## config.mk

```make
export PLATFORM = asap7
export DESIGN_NAME = mem_arbiter
export DESIGN_NICKNAME = d
export VERILOG_FILES = /design/src/rtl/mem_arbiter_pkg.sv /design/src/rtl/arb_wait_counter.sv /design/src/rtl/mem_arbiter.sv
export SDC_FILE = /design/constraint.sdc
export NUM_CORES = 1
export LEC_CHECK = 0
export BUFFER_PORTS_ARGS = -buffer_cell BUFx2_ASAP7_75t_R
export CORE_MARGIN = 1.2
export CORE_UTILIZATION = 51
export CORNER = BC
export DETAILED_ROUTE_END_ITERATION = 10
export PLACE_DENSITY_LB_ADDON = 0.2
export SLEW_MARGIN = 10
export SYNTH_ARGS = -nofsm -noshare
export SYNTH_HDL_FRONTEND = slang
export SYNTH_HIERARCHICAL = 1
export SYNTH_MINIMUM_KEEP_SIZE = 0
export SYNTH_SLANG_ARGS = --single-unit
export TNS_END_PERCENT = 50
```

## constraint.sdc

```tcl
# times in ps, capacitances in fF
create_clock -name clk -period 240 [get_ports clk]
set_clock_uncertainty 5 [all_clocks]
set_input_delay 48 -clock clk [delete_from_list [all_inputs] [get_ports clk]]
set_output_delay 48 -clock clk [all_outputs]
set_load 2 [all_outputs]
```

## src/rtl/mem_arbiter_pkg.sv

```systemverilog
// Shared definitions for the single-port memory arbiter.
// Holds the word width inherited from the instruction length, the default
// wait-state count, the wait counter width and the FSM/owner encodings.
package mem_arbiter_pkg;

   localparam int INSTRUCTION_LEN   = 32;
   localparam int MEM_ACCESS_CYCLES = 2;
   localparam int CNT_W             = 4;   // enough for 1..15 wait states

   typedef enum logic [1:0] {
      ARB_IDLE = 2'd0,
      ARB_BUSY = 2'd1,
      ARB_DONE = 2'd2
   } arb_state_t;

   typedef enum logic {
      OWNER_FETCH = 1'b0,
      OWNER_DATA  = 1'b1
   } arb_owner_t;

endpackage

```

## src/rtl/arb_wait_counter.sv

```systemverilog
// Loadable down-counter that times the wait states of one memory access.
// Ports:
//   clk, rst  - clock, asynchronous active-low reset
//   load      - load load_val (has priority over en)
//   en        - decrement by one; holds at zero
//   load_val  - value loaded on load
//   count     - current count
//   zero      - count == 0
module arb_wait_counter
   import mem_arbiter_pkg::*;
(
   input  logic             clk,
   input  logic             rst,
   input  logic             load,
   input  logic             en,
   input  logic [CNT_W-1:0] load_val,
   output logic [CNT_W-1:0] count,
   output logic             zero
);

   assign zero = (count == '0);

   always_ff @(posedge clk or negedge rst) begin
      if (!rst)
         count <= '0;
      else if (load)
         count <= load_val;
      else if (en && !zero)
         count <= count - CNT_W'(1);
   end

endmodule

```

## src/rtl/mem_arbiter.sv

```systemverilog
// Single-port memory arbiter for the pipelined core. Shares one memory
// between the instruction fetch port (read-only) and the data port
// (read/write), data having strict priority. Each access spends
// ACCESS_CYCLES cycles in BUSY and one cycle in DONE, where a one-cycle
// ack is issued together with the registered read word.
// Ports:
//   clk, rst                 - clock, asynchronous active-low reset
//   i_req/i_addr             - fetch request and byte address
//   i_rdata/i_ack            - fetched word and completion pulse
//   d_req/d_we/d_addr/d_wdata- data request, direction, address, store data
//   d_rdata/d_ack            - loaded word (0 for stores) and completion pulse
//   mem_addr/mem_wdata       - memory address and write data
//   mem_read/mem_write       - memory enables
//   mem_rdata                - combinational memory read data
//   busy                     - high while an access is in flight (BUSY/DONE)
module mem_arbiter
   import mem_arbiter_pkg::*;
#(
   parameter int ACCESS_CYCLES = MEM_ACCESS_CYCLES,
   parameter int DATA_W        = INSTRUCTION_LEN
) (
   input  logic              clk,
   input  logic              rst,
   input  logic              i_req,
   input  logic [DATA_W-1:0] i_addr,
   output logic [DATA_W-1:0] i_rdata,
   output logic              i_ack,
   input  logic              d_req,
   input  logic              d_we,
   input  logic [DATA_W-1:0] d_addr,
   input  logic [DATA_W-1:0] d_wdata,
   output logic [DATA_W-1:0] d_rdata,
   output logic              d_ack,
   output logic [DATA_W-1:0] mem_addr,
   output logic [DATA_W-1:0] mem_wdata,
   output logic              mem_read,
   output logic              mem_write,
   input  logic [DATA_W-1:0] mem_rdata,
   output logic              busy
);

   arb_state_t        state, state_nxt;
   arb_owner_t        owner;
   logic [DATA_W-1:0] addr_q, wdata_q, rdata_q;
   logic              we_q;

   logic              grant_d, grant_i, cnt_load, cnt_en, capture;
   logic [CNT_W-1:0]  cnt;
   logic              cnt_zero;

   arb_wait_counter u_wait (
      .clk      (clk),
      .rst      (rst),
      .load     (cnt_load),
      .en       (cnt_en),
      .load_val (CNT_W'(ACCESS_CYCLES - 1)),
      .count    (cnt),
      .zero     (cnt_zero)
   );

   always_comb begin
      state_nxt = state;
      grant_d   = 1'b0;
      grant_i   = 1'b0;
      cnt_load  = 1'b0;
      cnt_en    = 1'b0;
      capture   = 1'b0;
      case (state)
         ARB_IDLE: begin
            if (d_req) begin
               grant_d   = 1'b1;
               cnt_load  = 1'b1;
               state_nxt = ARB_BUSY;
            end else if (i_req) begin
               grant_i   = 1'b1;
               cnt_load  = 1'b1;
               state_nxt = ARB_BUSY;
            end
         end
         ARB_BUSY: begin
            cnt_en = 1'b1;
            if (cnt_zero) begin
               capture   = !we_q;
               state_nxt = ARB_DONE;
            end
         end
         // DONE never samples requests: the requester sees ack this cycle
         // and may only change its operands afterwards.
         default: state_nxt = ARB_IDLE;
      endcase
   end

   always_ff @(posedge clk or negedge rst) begin
      if (!rst) begin
         state   <= ARB_IDLE;
         owner   <= OWNER_FETCH;
         addr_q  <= '0;
         wdata_q <= '0;
         we_q    <= 1'b0;
         rdata_q <= '0;
      end else begin
         state <= state_nxt;
         if (grant_d) begin
            owner   <= OWNER_DATA;
            addr_q  <= d_addr;
            wdata_q <= d_wdata;
            we_q    <= d_we;
         end else if (grant_i) begin
            owner   <= OWNER_FETCH;
            addr_q  <= i_addr;
            wdata_q <= '0;
            we_q    <= 1'b0;
         end
         if (capture)
            rdata_q <= mem_rdata;
      end
   end

   // Memory side is driven purely from registered state, so an async reset
   // mid-access kills mem_write in the same cycle.
   logic in_busy, in_done;
   assign in_busy = (state == ARB_BUSY);
   assign in_done = (state == ARB_DONE);

   assign busy      = in_busy || in_done;
   assign mem_addr  = in_busy ? addr_q  : '0;
   assign mem_wdata = in_busy ? wdata_q : '0;
   assign mem_read  = in_busy && !we_q;
   // Only the last wait cycle writes, so a store produces a single write edge.
   assign mem_write = in_busy && we_q && cnt_zero;

   assign i_ack   = in_done && (owner == OWNER_FETCH);
   assign d_ack   = in_done && (owner == OWNER_DATA);
   assign i_rdata = i_ack ? rdata_q : '0;
   assign d_rdata = (d_ack && !we_q) ? rdata_q : '0;

endmodule

```

==> After elaboration in Yosys (flattened, before gate mapping) <==
Index checks and enable logic that the tools add are counted.
{ "word_totals": {"elab_cells": 55, "output_inout_bits": 133, "regBits": 104, "inputBits": 133} }
{ "op_classes": {"muxes": 27, "n_addsub": 1, "n_bitwise": 1, "n_eq_ne": 4, "reduce_logical": 15} }
{ "ops": {"columns": ["op", "count"], "rows": [
  ["$mux 32", 8],
  ["$mux 1", 13],
  ["$mux 4", 2],
  ["$logic_and 1x1->1", 7],
  ["$mux 2", 3],
  ["$logic_not 4->1", 1],
  ["$pmux 2 s2", 1],
  ["$reduce_bool 2->1", 2],
  ["$sub 4x1->4 const B", 1],
  ["$ne 3x3->1 const B", 1],
  ["$eq 2x1->1 const B", 1],
  ["$eq 2x2->1 const B", 1],
  ["$logic_not 1->1", 2],
  ["$logic_not 2->1", 1],
  ["$ne 2x2->1 const B", 1],
  ["$reduce_and 2->1", 1],
  ["$logic_or 1x1->1", 1],
  ["$not 1->1", 1]
]} }

==> Logic depth before layout (Yosys ltp) <==
Gate-level depths: netlist of run 1.
{ "logic_depth": {"depth_word": 5, "mapped_depth": 8, "ltp_nobuf": 6} }

==> Modules after synthesis <==
Netlist of run 1, hierarchy kept.
{ "by_module_without_submodules": {"columns": ["module", "seq_area_each_um2", "instances", "area_each_um2", "cells_each"], "rows": [
  ["mem_arbiter", 37.908, 1, 81.400, 602],
  ["arb_wait_counter", 1.516, 1, 3.878, 28]
]} }

==> Worst setup path before layout of run 1 <==
OpenSTA, ideal clock, no wires.
{ "synth_timing": {"kind": "reg-to-output", "from": "register state[1]", "to": "output d_rdata[10]", "path_buffers": 3, "slack_ps": 34.4, "arrival_time_ps": 152.6, "stages_incl_launch_ff": 6, "t_required_ps": 187.0, "path_cell_list": "DFFASRHQNx1 -> BUFx3 -> OR4x1 -> BUFx2 -> BUFx3 -> NOR2x1"} }
{ "synth_via": {"elab_chain_cells": 4} }
{ "synth_lines": {"columns": ["item", "line_no", "rtl"], "rows": [
  ["start, declared", "mem_arbiter.sv:42", "arb_state_t state, state_nxt;"],
  ["start signal, assigned", "mem_arbiter.sv:102", "state <= state_nxt;"],
  ["$eq 2x2->1", "mem_arbiter.sv:123", "assign in_done = (state == ARB_DONE);"],
  ["$logic_and 1x1->1", "mem_arbiter.sv:133", "assign d_ack = in_done && (owner == OWNER_DATA);"],
  ["$logic_and 1x1->1", "mem_arbiter.sv:135", "assign d_rdata = (d_ack && !we_q) ? rdata_q : '0;"],
  ["$mux 32", "mem_arbiter.sv:135", null],
  ["end, declared", "mem_arbiter.sv:32", "output logic [DATA_W-1:0] d_rdata,"]
]} }
No other way between the ends.

==> Worst setup path after layout of run 1 <==
{ "layout_timing": {"from": "register state[0]", "to": "output d_rdata[24]"} }
Same word-level chain as after synthesis.

==> results.cfg, run 1 <==
[status]
status = complete, but fails checks
violations = negative setup slack

[detailed_routing]
vias_per_cell = 6.57
m4_length_um = 369
drtIter0Drc = 212
wl_per_cell_um = 2.04
drc = 0
wl_m3_um = 1040
drt-m2-wl_um = 696
totalWireLength_um = 2260
num_vias = 7272
drtPass1Iterations = 4
ant_nets = 0

[yosys]
synth-seq-cells = 104
syn_area_sq_um = 85.3
syn_area_per_cell_sq_um = 0.135
syn_inst = 630
yosysWarnings = 33
ys_seq_area_frac = 0.462
synthDistinctLibCells = 29

[placement]
placed_area_sq_um = 110
hpwl_um = 1570
post-place-cells = 1059
place_congestion = 0.577
io_buffer_count = 265

[floorplanning]
rows = 47
design.die.area_sq_um = 235
start_util = 0.523
ios = 266
core_sq_um = 163
die-height_um = 15.3
die_w_um = 15.3

[clock_network]
cts_hold_buf = 0
clockBufferDepth = 2
cts_tree = done
cts_made_buffers = 9
clk_pin_slew_worst_paths_ps = 25
cts_root_buf = BUFx4
htree_levels = 3
clock-sinks = 104
clk_latency_ps = 50

[sta]
timing.final.crit_period_ps = 257
setup_violations = 122
maxSlewHeadroom = 0.528
worst_slack_ps = -17.2
rsz0062_at_grt = true
tightest_slew_ps = 151
report.final.slew_viol_count = 0
fmax_ghz = 3.89
fin_crit_sh = 1.07
hold_viol_final = 0

[global_route]
grt_max_degree = 70
globalRouteOverflowTotal = 0
grt_pass1_wl_um = 3400
track_usage = 0.113
grt_pass1_vias = 6792

[critical_path]
worstPathArrival_ps = 204
max_stage_delay_ps = 51
required_ps = 187
start_kind = register
critPathTopFamily = simple AND/OR/NAND/NOR gates
crit_slowest_cell = DFFASRHQNx1
cp_num_buf_inv = 3
cp_max_fo = 8
path_class = register to primary output
cp-end-kind = primary output
path_cells = INVx3 -> OR4x2 -> BUFx6f -> NOR2x1 -> BUFx3

[finish]
design_area_sq_um = 119
antennaDiodeCount = 0
area_delta_synth_final_pct = 39.3
final_nets = 1141
instances_no_fill = 1107
drive_gt1_frac = 0.388

[power]
seqPwrFrac = 0.326
clockPowerShare = 0.089
switching_share = 0.414
ir_drop_mv = 10.1
leakagePower_nw = 63.3
p_sw_mw = 1.69
cell_internal_pwr_mw = 2.39
comb_power_share = 0.584
powerDensity_nw_per_um2 = 34300

[flow_run]
maxCapViolations = 0

[min_path]
hp-class = input port to register
-- power groups by stage --
stage,Sequential (mW),Clock [mW],Combinational [mW]
global placement,1.34,0,2.04
CTS,1.32,0.369,2.28
finish,1.33,0.364,2.38
detailed placement,1.35,0,2.06
global route,1.35,0.387,2.48
floorplan,1.32,0,1.62
-- cell usage after synthesis, drive strengths merged --
cell type | n | area [sq um]
AO32 | 35 | 4.08
AND3 | 38 | 3.32
AOI211 | 1 | 0.175
AO222 | 1 | 0.175
DFFASRHQN | 104 | 39.4
OAI21 | 2 | 0.233
AND5 | 32 | 3.73
OR4 | 2 | 0.204
AND4 | 1 | 0.117
BUF | 60 | 5.02
OA21 | 31 | 3.16
AND2 | 2 | 0.233
OA31 | 2 | 0.437
INV | 111 | 4.90
AO21 | 37 | 3.24
AO22 | 1 | 0.131
AOI22 | 31 | 4.52
OR3 | 2 | 0.175
NAND3 | 1 | 0.160
NAND2 | 36 | 3.15
TIELO | 1 | 0.0437
NOR2 | 96 | 8.40
TIEHI | 2 | 0.0875
XOR2 | 1 | 0.160
-- flip-flops by register name, summed over array words and instances (netlist names) --
register,flops
addr_q,32
owner,1
rdata_q,32
state,2
u_wait/count,4
wdata_q,32
we_q,1
-- cell families after synthesis --
group / count (synthesis) / synth area share
AO/OA/AOI/OAI: 141 / 0.189
buffers and inverters: 171 / 0.116
flip-flops: 104 / 0.462
other: 3 / 0.00154
AND/OR/NAND/NOR: 210 / 0.229
XOR/XNOR: 1 / 0.00188
-- placed cells by master, fill, tap and decap left out, types with 3 or more instances in the layout --
master         n
TIEHIx1      105
AOI22x1       31
BUFx4          9
INVx1        107
TIELOx1        3
AND5x1        32
BUFx2        153
OA21x2        31
AND3x1        38
BUFx8          3
BUFx12f        8
NOR2x1        87
NAND2x1       35
INVx2          3
INVx4          3
AO21x1        37
BUFx3        138
NOR2x2         9
AO32x1        35
DFFASRHQNx1  104
BUFx6f        23
-- through the flow --
stage	setup slack [ps]	util	TNS [ps]	hold slack (ps)	power [mW]
after floorplan	34.4	-	0	26.1	2.94
after global placement	29.3	0.674	0	34.4	3.39
after detailed placement	26.6	0.674	0	34.7	3.40
after CTS	-15.1	0.715	-1105	2.68	3.97
after global routing	-23.8	0.729	-1988	0.735	4.22
final	-17.2	0.729	-1076	2.87	4.08
-- cell type report --
cell class,count,area (sq um)
inverters,111,4.93
tie cells,108,4.72
repair buffers,322,28.8
well taps,94,2.74
clock buffers,12,1.34
flip-flops and latches,104,39.4
multi-input cells,352,36.6
fillers,850,44.3
clock inverters,4,0.335
-- final timing paths --
kind                        startpoint     endpoint  slack, ps  depth (start not counted)
max in group asynchronous          rst   wdata_q[1]        178                          2
min                        d_wdata[14]  wdata_q[14]          3                          2
min in group asynchronous          rst   rdata_q[8]          3                          2
max reg2reg                   state[1]  wdata_q[20]          4                          7
max                           state[0]  d_rdata[24]        -17                          5
min reg2reg                 addr_q[22]   addr_q[22]         35                          1
-- metal layers --
metal,share of wire,vias to the layer above,GRT usage
M1,-,2758,-
M3,0.46,633,0.213
M6,0,0,0
M4,0.16,152,0.0641
M5,0.068,0,0.0501
M2,0.31,3729,0.233
M7,0,-,0
-- worst reg2reg max path, delay by kind of cell (launching register included) --
| family | cells | stage delay [ps] |
|---|---|---|
| compound gates | 2 | 57 |
| buf+inv | 4 | 88 |
| flops | 1 | 55 |
| simple gates | 1 | 18 |
-- repair_timing --
item | in CTS | in global routing
setup endpoints to repair | 131 | 133
setup buffers | 14 | 6
pin swaps | 12 | 7
gates resized for setup | 132 | 48
gates cloned | 9 | 3
(Power assumes the default switching activity.)
==> inputs of run 2 (changes only) <==
ABC_CLOCK_PERIOD_IN_PS = 240   (was default)
HOLD_SLACK_MARGIN = 5.0   (was default)
==> results.cfg, run 2 (synthesis gave the netlist of run 1 again) <==
[status]
status = complete, but fails checks
violations = negative setup slack

[placement]
place_congestion = 0.577
placed_area_sq_um = 110
io_buffer_count = 265
post-place-cells = 1059
place_ws_ps = 26.6
hpwl_um = 1570

[finish]
area_delta_synth_final_pct = 45.1
top_regs = addr_q: 32 flops, rdata_q: 32 flops, wdata_q: 32 flops
antennaDiodeCount = 0
final-seq-area_sq_um = 39.4
layout_common_cells = BUFx2, BUFx3, INVx1, TIEHIx1, DFFASRHQNx1
fill_cells = 808
final_util = 0.759
final_nets = 1205
drive_gt1_frac = 0.427
instances_no_fill = 1171
multi_input_area_sq_um = 36.7
design_area_sq_um = 124
mostFrequentLayoutCell = BUFx2

[detailed_routing]
num_vias = 7739
drt-m2-wl_um = 715
ant_nets = 0
wl_per_cell_um = 2.04
vias_per_cell = 6.61
totalWireLength_um = 2390
drc = 0
drtPass1Iterations = 4
m4_length_um = 397
wl_m3_um = 1130
drtIter0Drc = 249

[min_path]
hp-class = input port to register

[sta]
report.final.slew_viol_count = 0
rsz0062_at_grt = true
fmax_ghz = 3.88
fin_crit_sh = 1.07
timing.final.crit_period_ps = 258
hold_viol_final = 0
tightest_slew_ps = 172
setup_violations = 122
worst_slack_ps = -17.7
maxSlewHeadroom = 0.464

[clock_network]
clk_pin_slew_worst_paths_ps = 22
clk_latency_ps = 50
clock-sinks = 104
clockBufferDepth = 2
cts_root_buf = BUFx4
htree_levels = 3
cts_tree = done
cts_made_buffers = 9

[critical_path]
crit_slowest_cell = DFFASRHQNx1
cp-end-kind = primary output
critPathTopFamily = simple AND/OR/NAND/NOR gates
cp_num_buf_inv = 3
start_kind = register
required_ps = 187
cp_max_fo = 8
max_stage_delay_ps = 48
worstPathArrival_ps = 205
path_cells = INVx2 -> OR4x2 -> BUFx6f -> NOR2x1 -> BUFx3
path_class = register to primary output

[global_route]
grt_pass1_vias = 7117
grt_pass1_wl_um = 3570
globalRouteOverflowTotal = 0
track_usage = 0.119
grt_max_degree = 70

[floorplanning]
start_util = 0.523
rows = 47
design.die.area_sq_um = 235
ios = 266
core_sq_um = 163
die_w_um = 15.3
die-height_um = 15.3

[power]
powerDensity_nw_per_um2 = 33200
ir_drop_mv = 10.2
p_total_mw = 4.11
leakagePower_nw = 66.5

[flow_run]
maxCapViolations = 0
[run 2: path summary, 6_finish.rpt]
check	start	end	slack [ps]	cells after the start
hold / removal	i_addr[6]	addr_q[6]	7	3
hold reg to reg	addr_q[22]	addr_q[22]	35	1
max in group asynchronous	rst	wdata_q[11]	160	3
min in group asynchronous	rst	rdata_q[8]	14	3
setup reg to reg	state[1]	wdata_q[20]	5	7
setup / recovery	we_q	d_rdata[24]	-18	5
[run 2: metal layers]
layer / vias up / GRT usage / part of all wire
M7: - / 0 / 0
M3: 727 / 0.230 / 0.47
M1: 2886 / - / -
M2: 3978 / 0.243 / 0.30
M4: 146 / 0.0613 / 0.17
M5: 2 / 0.0514 / 0.065
M6: 0 / 0 / 0
[run 2: layout make-up]
cell class,instances,area share
Multi-Input combinational cell,352,0.296
Inverter,111,0.0399
Tie cell,108,0.0382
Clock buffer,12,0.0108
Sequential cell,104,0.319
Tap cell,94,0.0222
Timing Repair Buffer,386,0.271
Clock inverter,4,0.00271
[run 2: worst register-to-register path, stage by stage (launching register included)]
cell         delay [ps]
DFFASRHQNx1          55
BUFx3                21
BUFx3                14
BUFx6f               16
AND2x4               18
OAI21x1               8
BUFx6f               41
AO32x1               44
[run 2: through the flow]
stage	hold slack, ps	setup TNS, ps
after floorplan	26.1	0
after global placement	34.4	0
after CTS	5.09	-1105
final	7.10	-1157
after detailed placement	34.7	0
after global routing	4.94	-2094
[run 2: power breakdown]
part / switching [mW] / internal (mW)
Sequential: 0.261 / 1.07
Combinational: 1.23 / 1.19
Clock: 0.222 / 0.143
Total: 1.71 / 2.40
[run 2: repair_timing]
action | in CTS | in global routing
hold endpoints to repair | 56 | 8
setup buffers | 14 | 7
hold buffers | 56 | 7
endpoints found under the setup margin | 131 | 132
gates resized for setup | 132 | 56
pin swaps | 12 | 7
cloned | 9 | 3
